[src/rtl/pattern_merge_scheduler.sv]
// Round-robin scheduler sharing one merged-pattern datapath between NUM_REQ requesters, one request in flight.
// Optional feature: define PMS_STATS_EN for per-requester saturating response counters (stats_sel/stats_clr/stats_cnt).
module pattern_merge_scheduler #(
    parameter int NUM_REQ = 4,
    parameter int IN_W    = 11,
    parameter int OUT_W   = 9,
    parameter int LATENCY = 3,
    parameter int ID_W    = $clog2(NUM_REQ)
) (
    input  logic                    blif_clk_net,
    input  logic                    blif_reset_net,
    input  logic [NUM_REQ-1:0]      req_valid,
    input  logic [NUM_REQ*IN_W-1:0] req_data,
    output logic [NUM_REQ-1:0]      req_ready,
    output logic [IN_W-1:0]         dp_in,
    output logic                    dp_clr,
    input  logic [OUT_W-1:0]        dp_out,
    output logic                    rsp_valid,
    input  logic                    rsp_ready,
    output logic [ID_W-1:0]         rsp_id,
    output logic [OUT_W-1:0]        rsp_data,
    output logic                    busy
`ifdef PMS_STATS_EN
    ,
    input  logic [ID_W-1:0]         stats_sel,
    input  logic                    stats_clr,
    output logic [15:0]             stats_cnt
`endif
);

    localparam logic [1:0] ST_CLR  = 2'd0;
    localparam logic [1:0] ST_IDLE = 2'd1;
    localparam logic [1:0] ST_RUN  = 2'd2;
    localparam logic [1:0] ST_RESP = 2'd3;

    logic [1:0]       state_q, state_d;
    logic [ID_W-1:0]  rr_ptr_q, rr_ptr_d;
    logic [IN_W-1:0]  dp_in_q, dp_in_d;
    logic             rsp_valid_q, rsp_valid_d;
    logic [ID_W-1:0]  rsp_id_q, rsp_id_d;
    logic [OUT_W-1:0] rsp_data_q, rsp_data_d;
    logic [3:0]       hold_cnt_q, hold_cnt_d;

    logic             grant_found;
    logic [ID_W-1:0]  grant_id;
    logic [ID_W-1:0]  cand;
    int               scan;
    logic [IN_W-1:0]  grant_data;

    // Scan downwards from the farthest offset so the requester closest to rr_ptr wins last.
    always_comb begin
        grant_found = 1'b0;
        grant_id    = '0;
        cand        = '0;
        scan        = 0;
        for (int k = NUM_REQ - 1; k >= 0; k--) begin
            scan = int'(rr_ptr_q) + k;
            if (scan >= NUM_REQ) scan = scan - NUM_REQ;
            cand = ID_W'(scan);
            if (req_valid[cand]) begin
                grant_found = 1'b1;
                grant_id    = cand;
            end
        end
    end

    always_comb begin
        grant_data = '0;
        for (int i = 0; i < NUM_REQ; i++) begin
            if (grant_id == ID_W'(i)) grant_data = req_data[i*IN_W +: IN_W];
        end
    end

    always_comb begin
        state_d     = state_q;
        rr_ptr_d    = rr_ptr_q;
        dp_in_d     = dp_in_q;
        rsp_valid_d = rsp_valid_q;
        rsp_id_d    = rsp_id_q;
        rsp_data_d  = rsp_data_q;
        hold_cnt_d  = hold_cnt_q;
        case (state_q)
            ST_CLR: state_d = ST_IDLE;
            ST_IDLE: begin
                if (grant_found) begin
                    dp_in_d    = grant_data;
                    rsp_id_d   = grant_id;
                    hold_cnt_d = 4'(LATENCY - 1);
                    state_d    = ST_RUN;
                end
            end
            ST_RUN: begin
                if (hold_cnt_q == 4'd0) begin
                    rsp_data_d  = dp_out;
                    rsp_valid_d = 1'b1;
                    state_d     = ST_RESP;
                end else begin
                    hold_cnt_d = hold_cnt_q - 4'd1;
                end
            end
            ST_RESP: begin
                if (rsp_ready) begin
                    rsp_valid_d = 1'b0;
                    dp_in_d     = '0;
                    rr_ptr_d    = (rsp_id_q == ID_W'(NUM_REQ - 1)) ? '0 : rsp_id_q + 1'b1;
                    state_d     = ST_IDLE;
                end
            end
            default: state_d = ST_CLR;
        endcase
    end

    always_ff @(posedge blif_clk_net) begin
        if (blif_reset_net) begin
            state_q     <= ST_CLR;
            rr_ptr_q    <= '0;
            dp_in_q     <= '0;
            rsp_valid_q <= 1'b0;
            rsp_id_q    <= '0;
            rsp_data_q  <= '0;
            hold_cnt_q  <= '0;
        end else begin
            state_q     <= state_d;
            rr_ptr_q    <= rr_ptr_d;
            dp_in_q     <= dp_in_d;
            rsp_valid_q <= rsp_valid_d;
            rsp_id_q    <= rsp_id_d;
            rsp_data_q  <= rsp_data_d;
            hold_cnt_q  <= hold_cnt_d;
        end
    end

    // Gate the accept pulse with reset so a requester is never told it was taken while reset is held.
    assign req_ready = (state_q == ST_IDLE && !blif_reset_net && grant_found)
                       ? (NUM_REQ'(1) << grant_id) : '0;
    assign dp_clr    = blif_reset_net | (state_q == ST_CLR);
    assign dp_in     = dp_in_q;
    assign rsp_valid = rsp_valid_q;
    assign rsp_id    = rsp_id_q;
    assign rsp_data  = rsp_data_q;
    assign busy      = (state_q != ST_IDLE);

`ifdef PMS_STATS_EN
    logic [15:0] stats_q [NUM_REQ];

    // Clear has priority over a completing handshake in the same cycle.
    always_ff @(posedge blif_clk_net) begin
        if (blif_reset_net || stats_clr) begin
            for (int i = 0; i < NUM_REQ; i++) stats_q[i] <= '0;
        end else if (rsp_valid_q && rsp_ready && stats_q[rsp_id_q] != 16'hFFFF) begin
            stats_q[rsp_id_q] <= stats_q[rsp_id_q] + 16'd1;
        end
    end

    assign stats_cnt = (int'(stats_sel) < NUM_REQ) ? stats_q[stats_sel] : 16'h0;
`endif

endmodule

[config.mk]
export PLATFORM = ihp-sg13g2
export DESIGN_NAME = pattern_merge_scheduler
export DESIGN_NICKNAME = d
export VERILOG_FILES = /design/src/rtl/pattern_merge_scheduler.sv
export SDC_FILE = /design/constraint.sdc
export NUM_CORES = 1
export LEC_CHECK = 0
export BUFFER_PORTS_ARGS = -buffer_cell sg13g2_buf_2
export CAP_MARGIN = 20
export CORE_ASPECT_RATIO = 1.75
export CORE_MARGIN = 17
export CORE_UTILIZATION = 43
export CTS_BUF_LIST = sg13g2_buf_8
export CTS_CLUSTER_DIAMETER = 30
export DETAILED_ROUTE_END_ITERATION = 7
export GPL_TIMING_DRIVEN = 0
export PLACE_DENSITY = 0.73
export SETUP_SLACK_MARGIN = 0.5
export SLEW_MARGIN = 10
export SYNTH_ARGS = -nofsm -noshare
export SYNTH_HDL_FRONTEND = slang
export SYNTH_SLANG_ARGS = --single-unit
[constraint.sdc]
create_clock -name blif_clk_net -period 2.85 [get_ports blif_clk_net]
set_input_delay 0.285 -clock blif_clk_net [delete_from_list [all_inputs] [get_ports blif_clk_net]]
set_output_delay 0.285 -clock blif_clk_net [all_outputs]
set_load 0.01 [all_outputs]
### After elaboration in Yosys (flattened, before gate mapping)

Index checks and enable logic that the tools add are counted.

* register bits: 31
* input bits: 60
* output and inout port bits: 29
* logic and storage cells: 93

* $add $sub $neg: 9
* order comparisons: 8
* equal/unequal tests: 12
* shift operators: 1
* muxes and demuxes: 39
* bitwise gates (word level): 1
* reduce and logical (&&, ||, !) cells: 16

Operators with widths (count)
* $mux 11: 6
* $mux 2: 12
* $pmux 11 s2: 1
* $lt 2x3->1 const B: 4
* $mux 4: 3
* $reduce_and 3->1: 4
* $eq 2x2->1 const B: 5
* $mux 1: 10
* $ge 3x3->1 const B: 3
* $bmux 1 s2: 4
* $ne 2x2->1 const B: 4
* $pmux 2 s4: 1
* $pmux 4 s2: 1
* $sub 2x1->2 const B: 4
* $add 2x2->3 const B: 2
* $reduce_and 2->1: 3
* $reduce_bool 2->1: 3
* $eq 2x1->1 const B: 2
* $logic_not 2->1: 2
* $logic_not 4->1: 1
* $shl 1x2->4 const A: 1
* $sub 4x1->4 const B: 1
* $add 2x1->3 const B: 1
* $ge 2x3->1 const B: 1
* 6 further kinds: 7

### Longest topological paths before layout

Gate-level depths: netlist (run 1).

* word-level depth: 16
* mapped depth: 8
* gate-level depth less buffers: 6

### Worst setup path after synthesis (run 1)

Ideal clock, no wire load.

* path type: flip-flop to output port
* start point: register state_q[1]
* end point: output req_ready[0]
* arrival: 975 ps
* data required time: 2565 ps
* setup slack: 1590 ps
* cell stages (with the launch flop): 8
* buffers on the path: 2
* path through: dfrbpq_1 -> nand2b_1 -> or2_1 -> buf_4 -> nor2_2 -> nor2b_2 -> buf_4 -> nor2b_1

* word-level cells in the longest chain between the ends: 4

RTL lines
* from (decl): line 36 `logic [1:0] state_q, state_d;`
* from (signal assigned): line 123 `state_q <= state_d;`
* $eq 2x1->1: line 134 `assign req_ready = (state_q == ST_IDLE && !blif_reset_net && grant_found)`
* $logic_and 1x1->1 (2 in series): line 134
* $mux 4: line 135 `? (NUM_REQ'(1) << grant_id) : '0;`
* to (decl): line 14 `output logic [NUM_REQ-1:0] req_ready,`

No other way between the ends.

### Worst setup path after layout (run 1)

* start point: register rr_ptr_q[1]
* end point: output req_ready[1]

* word-level cells in the longest chain between the ends: 11
* elaborated cells on any way between the ends: 34
* those cells by class: 7 x add/sub; 4 x order compare; 1 x shift; 21 x mux; 1 x reduce/logical

RTL lines
* from (decl): line 37 `logic [ID_W-1:0] rr_ptr_q, rr_ptr_d;`
* from (signal assigned): line 124 `rr_ptr_q <= rr_ptr_d;`
* $add 2x2->3: line 57 `scan = int'(rr_ptr_q) + k;`
* $ge 3x3->1 / $sub 2x1->2 (equally long branches): line 58 `if (scan >= NUM_REQ) scan = scan - NUM_REQ;`
* $mux 2: line 58
* $bmux 1 s2: line 60 `if (req_valid[cand]) begin`
* $mux 1 (implied by the code): line 60
* $mux 2 / $mux 1 (equally long branches) (4 in series): line 60
* $shl 1x2->4 / $logic_and 1x1->1 (equally long branches): line 135, 134
* $mux 4 (*): line 135

Every way passes the cells marked *; elsewhere a longest branch is shown, timed or not. The select of a mux whose other input is x is not followed.

==> metrics.csv, run 1 <==
metric;value;unit
WL per Instance;23.9;µm
Area Growth Syn to Fin;40.3;%
vias in the first global route;1828;
Die Area;14800;µm²
Die H;149;µm
Mapped Cells;189;
unrepaired setup endpoints after global routing;no;
WS Path Type;reg2out;
Metal4 WL;74;µm
P_leak;191;nW
largest net degree at the start of global routing;9;
R2R cell count;9;
dpl hpwl;6630;µm
Syn Area/Cell;17.2;µm²
DRC viols;0;
Area after DPL;4330;µm²
sequential share of the synthesized area;46.8;%
Pwr per Cell Area;258;nW/µm²
outcome;finished clean;
IO Count;89;
GRT overflow;0;
top cells by area, synth;dfrbpq_1, nand2_1, mux2_1;
max-fanout violation count;0;
WP data arrival;1.75;ns
FF/Latch Area;1520;µm²
Setup TNS;0;ns
count of input and output buffers;88;
Worst slew margin;86.1;%
Synth area leader;dfrbpq_1;
core area;7160;µm²
drt first pass iters;4;
RePlAce Congestion;0.491;
top-area cell type share of the netlist area;46.8;%
ant diodes;0;
Post-CTS Hold Buffers;0;
Via density;5.19;
Initial Utilization;45.3;%
Synth Cell Area;3240;µm²
Synth Register Bits;31;
Well-Tap Cells;0;
crit path launch type;register;
maximum VDD drop;1.71;mV
Die X;99.6;µm
# rows;29;
Synth Warn #;1;
worst slew pin tran;0.349;ns
final worst path period need;2.04;ns
Skew-Pair Late Insertion Delay;0.17;ns
Root Buffer;buf_8;
fillers;393;
fmax;491;MHz
Max FO, Critical Path;8;
clk slew on worst S/H paths;0.03;ns
final instance area;4550;µm²
wl on Metal2;4600;µm
post-synth cell types;28;
Crit. End Element;output pin;
Antenna Nets Post-Route;0;
share of cells above drive strength 1;35.5;%
Metal3 routed WL;3160;µm
total setup buffers inserted after CTS;0;
cts repair resizes;0;
setup violators final;0;
CTS tree;done;
area occupied by multi-input gates;1490;µm²
nets@finish;388;
Hold Crit Depth;3;
via count;1696;
HP Class;in2reg;
Min Hold Slack;0.289;ns
GRT Resource Usage Total;7.50;%
skew final;0.00150;ns
worst-case clock buffer depth;2;
H-tree depth;3;
Max Transition Viols Final;0;
clock sink total;31;
initial antenna violation count;0;
max_cap viols;0;
Post-Route WL;7830;µm
critical path required time;2.57;ns
final hold violation count;0;
Initial DRC Count;76;
global-route wire length before repair;11800;µm
number of CTS-inserted buffers;9;
period utilization;71.5;%
cell usage after synthesis (all sizes together):
master  number
nor3         3
a21oi       20
nor2         9
nand2       50
nand3        3
dfrbpq      31
nand3b       1
and2         5
a21o         1
nor4         1
nand2b       3
mux2        23
o21ai        3
inv          3
tiehi        1
or2          1
xnor2        2
a221oi       2
and3         1
a22oi       11
buf         10
nor2b        5
cell type report:
type                            count  share of cell area [%]
Tie cell                           31                    4.95
Clock buffer                        9                    4.67
Buffer                             10                    4.67
Multi-Input combinational cell    144                    32.7
Clock inverter                      1                   0.120
Timing Repair Buffer               98                    19.1
Sequential cell                    31                    33.4
Inverter                            3                   0.359
per-stage QoR:
stage	utilization [%]	cells	power (mW)	setup WS (ns)
after floorplan	-	219	0.748	1.59
after global placement	59.5	307	0.815	1.29
after detailed placement	60.5	317	0.825	0.813
after CTS	63.6	327	1.18	0.797
after global routing	63.6	327	1.22	0.691
final	63.6	327	1.17	0.812
cell families (layout without fill, tap and decap cells):
family,Yosys count,after routing,share of synthesized area [%]
AND/OR/NAND/NOR,82,82,20.1
flip-flops,31,31,46.8
buffers and inverters,13,121,7.05
XOR/XNOR,2,2,0.895
AO/OA/AOI/OAI,37,37,11.4
other,1,31,0.224
multiplexers,23,23,13.4
report_power, final:
part / internal, mW / switching, mW
Combinational: 0.0965 / 0.0800
Clock: 0.232 / 0.123
Sequential: 0.631 / 0.0123
Total: 0.959 / 0.215
critical path, stage by stage (launching register included):
cell      delay, ns
dfrbpq_1       0.21
mux2_1         0.17
a221oi_1       0.22
buf_8          0.13
buf_1          0.29
buf_16         0.16
buf_1          0.19
and2_1         0.13
buf_2          0.08
sequential cells by signal, indices dropped and copies added, names as in the netlist:
signal and flops:
dp_in 11, rsp_valid 1, rsp_data 9, rsp_id 2, hold_cnt_q 4, state_q 2, rr_ptr_q 2
worst paths after layout:
| check | startpoint | to | slack (ns) |
|---|---|---|---|
| worst max-delay path | rr_ptr_q[1]$_SDFFE_PP0P_ | req_ready[1] | 0.81 |
| worst min register to register | rsp_data[1]$_SDFFE_PP0P_ | rsp_data[1]$_SDFFE_PP0P_ | 0.29 |
| worst max register to register | rr_ptr_q[1]$_SDFFE_PP0P_ | dp_in[7]$_SDFFE_PP0P_ | 0.93 |
| worst min-delay path | dp_out[5] | rsp_data[5]$_SDFFE_PP0P_ | 0.29 |
placed cells by master (no fill, tap or decap):
cell      count
buf_16        2
nor3_1        3
nor2b_2       1
or2_1         1
nor2_2        1
nand3b_1      1
a22oi_1      11
and2_1        5
buf_2        88
dfrbpq_1     31
nand2b_1      3
xnor2_1       2
a21oi_1      20
nor2b_1       4
buf_1        13
nand2_1      50
a221oi_1      2
mux2_1       13
buf_8        12
buf_4         2
and3_1        1
mux2_2       10
a21o_1        1
nor4_1        1
o21ai_1       3
tiehi        31
nor2_1        8
inv_1         4
nand3_1       3
routing by layer:
metal	share of wire (%)	track usage [%]	up-vias
Metal4	0.95	0	0
Metal5	0	0	-
Metal1	-	-	919
Metal3	40	10.4	16
Metal2	59	20.7	761
No activity file was read; power rests on OpenSTA's default activity.
==> run 2: changes to the inputs <==
Clock period 2.85 ns to 2 ns, I/O delays scaled along.
==> run 2 against run 1 <==
  * Global-route usage up 0.16 points
  * Flip-flop and latch count did not move
  * Sequential power increased by 43%
  * Non-clock buffer count up 22
  * Via count up 5.1%
  * Combinational power rose by 64%
  * Sequential share of layout area down 2.0 points
  * Clock skew barely moved
  * Clock-buffer cell count unchanged
==> metrics.csv, run 2 (synthesis results as in run 1) <==
metric;value;unit;change
Max FO, Critical Path;8;;unchanged
max reg flops;11;;unchanged
dpl hpwl;6630;µm;unchanged
WL per Instance;23.6;µm;was 23.9 µm
Initial DRC Count;82;;was 76
Skew-Pair Late Insertion Delay;0.17;ns;about the same
P_leak;177;nW;was 191 nW
Die X;99.6;µm;unchanged
max-fanout violation count;0;;unchanged
worst slew pin tran;0.252;ns;was 0.349 ns
Antenna Nets Post-Route;0;;unchanged
most common cell after layout, fill and taps aside;buf_2;;unchanged
Die H;149;µm;unchanged
fillers;376;;was 393
final worst path period need;1.46;ns;
clock sink total;31;;unchanged
max_cap viols;0;;unchanged
Hold Startpoint;dp_out[5];;unchanged
Metal4 WL;103;µm;was 74 µm
Hold Crit Depth;3;;unchanged
drt first pass iters;4;;unchanged
Crit. End Element;output pin;;unchanged
RR Startpoint;rr_ptr_q[1]$_SDFFE_PP0P_;;unchanged
Root Buffer;buf_8;;unchanged
crit path launch type;register;;unchanged
HP Class;in2reg;;unchanged
unrepaired setup endpoints after global routing;yes;;was no
GRT Resource Usage Total;7.65;%;was 7.50%
H-tree depth;3;;unchanged
Max Transition Viols Final;0;;unchanged
RePlAce Congestion;0.491;;unchanged
Setup TNS;0;ns;unchanged
number of CTS-inserted buffers;9;;unchanged
Die Area;14800;µm²;unchanged
clk slew on worst S/H paths;0.02;ns;was 0.03 ns
wl on Metal2;4860;µm;was 4600 µm
Worst slew margin;90.0;%;was 86.1%
maximum VDD drop;2.64;mV;was 1.71 mV
most frequent cells in the layout;buf_2, nand2_1, tiehi, buf_1, dfrbpq_1;;was buf_2, nand2_1, dfrbpq_1, tiehi, a21oi_1
core area;7160;µm²;unchanged
final hold violation count;0;;unchanged
outcome;finished clean;;unchanged
vias in the first global route;1843;;was 1828
period utilization;72.9;%;
share of cells above drive strength 1;36.7;%;was 35.5%
DRC viols;0;;unchanged
IO Count;89;;unchanged
Metal3 routed WL;3260;µm;was 3160 µm
R2R cell count;9;;unchanged
Initial Utilization;45.3;%;unchanged
final instance area;4860;µm²;was 4550 µm²
Post-CTS Hold Buffers;0;;unchanged
ant diodes;0;;unchanged
WS Path Type;reg2out;;unchanged
Via density;5.11;;was 5.19
Hold EP;rsp_data[5]$_SDFFE_PP0P_;;unchanged
# rows;29;;unchanged
fmax;686;MHz;
Critical Path Source;state_q[1]$_SDFFE_PP0P_;;was rr_ptr_q[1]$_SDFFE_PP0P_
count of input and output buffers;88;;unchanged
largest net degree at the start of global routing;9;;unchanged
CTS tree;done;;unchanged
GRT overflow;0;;unchanged
Pwr per Cell Area;353;nW/µm²;was 258 nW/µm²
worst-case clock buffer depth;2;;unchanged
area occupied by multi-input gates;1500;µm²;was 1490 µm²
Area after DPL;4330;µm²;unchanged
skew final;0.00198;ns;was 0.00150 ns
initial antenna violation count;0;;unchanged
reg2reg end;dp_in[7]$_SDFFE_PP0P_;;unchanged
via count;1783;;was 1696
nets@finish;410;;was 388
setup violators final;0;;unchanged
critical path required time;1.80;ns;was 2.57 ns
WP data arrival;1.26;ns;was 1.75 ns
global-route wire length before repair;12000;µm;was 11800 µm
FF/Latch Area;1520;µm²;about the same
R2R Setup Slk;0.63;ns;was 0.93 ns
Post-Route WL;8220;µm;was 7830 µm
Well-Tap Cells;0;;unchanged
Area Growth Syn to Fin;50.0;%;was 40.3%
run 2: changes by cell type in the layout (fill, tap and decap cells not counted), moves of 3 or more:
cell / previous run / this run
dfrbpq_1: 31 / 28
buf_1: 13 / 30
dfrbpq_2: 0 / 3
buf_8: 12 / 16
run 2: worst max path at each step:
| stage | to | cells past startpoint | slack (ns) |
|---|---|---|---|
| floorplan | req_ready[0] | 7 | 0.82 |
| global placement | req_ready[3] | 9 | 0.61 |
| detailed placement | dp_in[10]$_SDFFE_PP0P_ | 10 | 0.05 |
| CTS | req_ready[0] | 9 | 0.50 |
| global route | req_ready[0] | 9 | 0.46 |
| finish | req_ready[0] | 9 | 0.54 |
run 2: what timing repair did:
| action | in CTS | in global routing |
|---|---|---|
| endpoints found under the setup margin | 16 | 12 |
| pin swaps | 1 | 1 |
| setup buffers | 6 | 16 |
| hold endpoints to repair | 0 | 0 |
| resized for setup | 16 | 9 |
run 2: critical path, cell delays in order, from the launching register on:
cell      delay, ns
dfrbpq_2       0.20
nand2b_2       0.12
or2_1          0.11
buf_4          0.09
nor2_2         0.06
nor2b_2        0.14
buf_8          0.10
buf_8          0.07
nor2b_2        0.10
buf_2          0.09
run 2: area by class of cell:
type | count | area share [%]
repair buffers | 120 | 23.8
tie cells | 31 | 4.63
clock buffers | 9 | 4.37
plain buffers | 10 | 4.55
clock inverters | 1 | 0.112
multi-input cells | 144 | 30.9
inverters | 3 | 0.336
flip-flops and latches | 31 | 31.3
run 2: per-stage QoR:
stage / total power, mW / worst slack [ns] / std cells / utilization, % / hold WS (ns)
global placement: 1.16 / 0.608 / 307 / 59.5 / 0.285
finish: 1.72 / 0.541 / 349 / 68.0 / 0.205
global route: 1.78 / 0.459 / 349 / 68.0 / 0.191
floorplan: 1.07 / 0.825 / 219 / - / 0.270
detailed placement: 1.17 / 0.0482 / 317 / 60.5 / 0.291
CTS: 1.70 / 0.500 / 333 / 65.1 / 0.193
run 2: per-layer routing:
layer	track usage, %	part of all wire (%)
Metal4	0	1.3
Metal5	0	0
Metal3	10.5	40
Metal2	21.2	59
run 2: power breakdown:
part           internal, mW  switching [mW]
logic                 0.166           0.124
clock network         0.331           0.177
registers             0.900          0.0173
total                  1.40           0.319
==> run 3: changes to the inputs <==
Clock period 2 ns to 1.5 ns, I/O delays scaled along.
==> run 3 against run 2 <==
  * Register-to-register slack lost 0.52 ns
  * Final cell count grew 8.0%
  * Clock-buffer cell count is the same
  * Die area is the same
  * Critical path type is now reg2reg
  * Core utilization grew 7.4 points
==> metrics.csv, run 3 (synthesis results as in run 1) <==
metric;value;unit;change
Initial DRC Count;151;;was 82
fmax;721;MHz;
most common cell after layout, fill and taps aside;buf_2;;unchanged
Die Area;14800;µm²;unchanged
DRC viols;0;;unchanged
period utilization;92.5;%;
Critical Path Source;state_q[1]$_SDFFE_PP0P_;;unchanged
Via density;5.18;;was 5.11
CTS tree;done;;unchanged
Area Growth Syn to Fin;66.2;%;was 50.0%
# rows;29;;unchanged
ant diodes;0;;unchanged
Well-Tap Cells;0;;unchanged
final hold violation count;0;;unchanged
outcome;finished clean;;unchanged
Root Buffer;buf_8;;unchanged
max-fanout violation count;0;;unchanged
worst-case clock buffer depth;2;;unchanged
setup violators final;0;;unchanged
RR Startpoint;state_q[1]$_SDFFE_PP0P_;;was rr_ptr_q[1]$_SDFFE_PP0P_
Crit. End Element;register;;was output pin
RePlAce Congestion;0.507;;was 0.491
WP data arrival;1.43;ns;was 1.26 ns
share of cells above drive strength 1;44.0;%;was 36.7%
P_leak;160;nW;was 177 nW
Die H;149;µm;unchanged
Metal4 WL;323;µm;was 103 µm
core area;7160;µm²;unchanged
initial antenna violation count;0;;unchanged
Crit path largest cell delay;0.18;ns;was 0.20 ns
max_cap viols;0;;unchanged
reg2reg end;hold_cnt_q[3]$_SDFFE_PP0P_;;was dp_in[7]$_SDFFE_PP0P_
GRT Resource Usage Total;7.97;%;was 7.65%
fillers;320;;was 376
R2R cell count;14;;was 9
WL per Instance;24.7;µm;was 23.6 µm
most frequent cells in the layout;buf_2, buf_1, nand2_1, tiehi, dfrbpq_1;;was buf_2, nand2_1, tiehi, buf_1, dfrbpq_1
Post-CTS Hold Buffers;0;;unchanged
final worst path period need;1.39;ns;
Metal3 routed WL;3500;µm;was 3260 µm
Pwr per Cell Area;449;nW/µm²;was 353 nW/µm²
Slowest-stage cell, CP;dfrbpq_2;;unchanged
unrepaired setup endpoints after global routing;yes;;unchanged
Initial Utilization;45.3;%;unchanged
R2R Setup Slk;0.11;ns;was 0.63 ns
number of CTS-inserted buffers;9;;unchanged
vias in the first global route;1911;;was 1843
GRT overflow;0;;unchanged
max reg flops;11;;unchanged
clk slew on worst S/H paths;0.03;ns;was 0.02 ns
skew final;0.00195;ns;was 0.00198 ns
Skew-Pair Late Insertion Delay;0.17;ns;about the same
nets@finish;432;;was 410
IO Count;89;;unchanged
Antenna Nets Post-Route;0;;unchanged
largest net degree at the start of global routing;9;;unchanged
dpl hpwl;6450;µm;was 6630 µm
HP Class;in2reg;;unchanged
CP dominant cell by count;buf_1;;
wl on Metal2;5480;µm;was 4860 µm
Setup TNS;0;ns;unchanged
H-tree depth;3;;unchanged
Worst slew margin;89.9;%;was 90.0%
count of input and output buffers;88;;unchanged
total power;2.42;mW;was 1.72 mW
via count;1952;;was 1783
critical path required time;1.54;ns;was 1.80 ns
critical path endpoint;hold_cnt_q[3]$_SDFFE_PP0P_;;was req_ready[0]
drt first pass iters;4;;unchanged
Max Transition Viols Final;0;;unchanged
crit path launch type;register;;unchanged
WS Path Type;reg2reg;;was reg2out
clock sink total;31;;unchanged
Post-Route WL;9310;µm;was 8220 µm
global-route wire length before repair;12500;µm;was 12000 µm
worst-path cell chain;nand2b_1 > buf_1 > buf_1 > buf_1 > buf_1 > buf_1 > buf_1 > buf_1 > buf_1 > buf_1 > buf_2 > nor2_2 > buf_2 > nor3_2;;was nand2b_2 > or2_1 > buf_4 > nor2_2 > nor2b_2 > buf_8 > buf_8 > nor2b_2 > buf_2
Max FO, Critical Path;5;;was 8
worst slew pin tran;0.253;ns;was 0.252 ns
Die X;99.6;µm;unchanged
maximum VDD drop;8.47;mV;was 2.64 mV
[run 3: cell types whose count changed in the layout (fill, tap and decap cells not counted), sizes merged]
cell  previous run  this run
buf            139       161
inv              4        10
[run 3: layer usage]
layer / GRT usage (%) / part of all wire [%]
Metal2: 22.1 / 59
Metal3: 10.9 / 38
Metal4: 0 / 3.5
Metal5: 0 / 0
[run 3: critical path, delay by kind of cell (launching register included)]
kind | cells | cell delay (ns)
buf+inv | 11 | 0.84
flops | 1 | 0.18
simple gates | 3 | 0.26
[run 3: worst min-delay path by stage]
stage,from,endpoint,slack [ns],cells past startpoint
2_1_floorplan,dp_out[0],rsp_data[0]$_SDFFE_PP0P_,0.26,2
3_3_place_gp,hold_cnt_q[3]$_SDFFE_PP0P_,hold_cnt_q[3]$_SDFFE_PP0P_,0.28,2
3_5_place_dp,rsp_data[2]$_SDFFE_PP0P_,rsp_data[2]$_SDFFE_PP0P_,0.29,2
4_1_cts,dp_out[3],rsp_data[3]$_SDFFE_PP0P_,0.14,3
5_1_grt,dp_out[4],rsp_data[4]$_SDFFE_PP0P_,0.14,3
6_report,dp_out[0],rsp_data[0]$_SDFFE_PP0P_,0.15,3
[run 3: area by class of cell]
type	instances	area (µm²)	share of cell area [%]
Timing Repair Buffer	142	1530	28.4
Clock buffer	9	212	3.94
Buffer	10	232	4.31
Tie cell	31	225	4.18
Sequential cell	31	1520	28.3
Clock inverter	7	38.1	0.707
Inverter	3	16.3	0.303
Multi-Input combinational cell	144	1610	29.9
[run 3: power breakdown]
part	switching, mW	internal (mW)
Clock	0.253	0.453
Combinational	0.203	0.288
Sequential	0.0207	1.20
Total	0.477	1.94
[run 3: what timing repair did]
action                     CTS  global route
setup buffers               30            14
hold endpoints to repair     0             0
setup endpoints to repair   25            30
gates resized for setup     34            33
pin swaps                    7            13
[run 3: through the flow]
| stage | area [µm²] | hold WS [ns] | cells | util [%] | setup slack [ns] |
|---|---|---|---|---|---|
| after floorplan | 3480 | 0.256 | 219 | - | 0.372 |
| after global routing | 5390 | 0.137 | 377 | 75.3 | 0.00580 |
| after CTS | 5070 | 0.142 | 363 | 70.9 | 0.155 |
| final | 5390 | 0.149 | 377 | 75.3 | 0.112 |
| after global placement | 4280 | 0.283 | 307 | 59.8 | 0.189 |
| after detailed placement | 4350 | 0.292 | 317 | 60.8 | -0.332 |
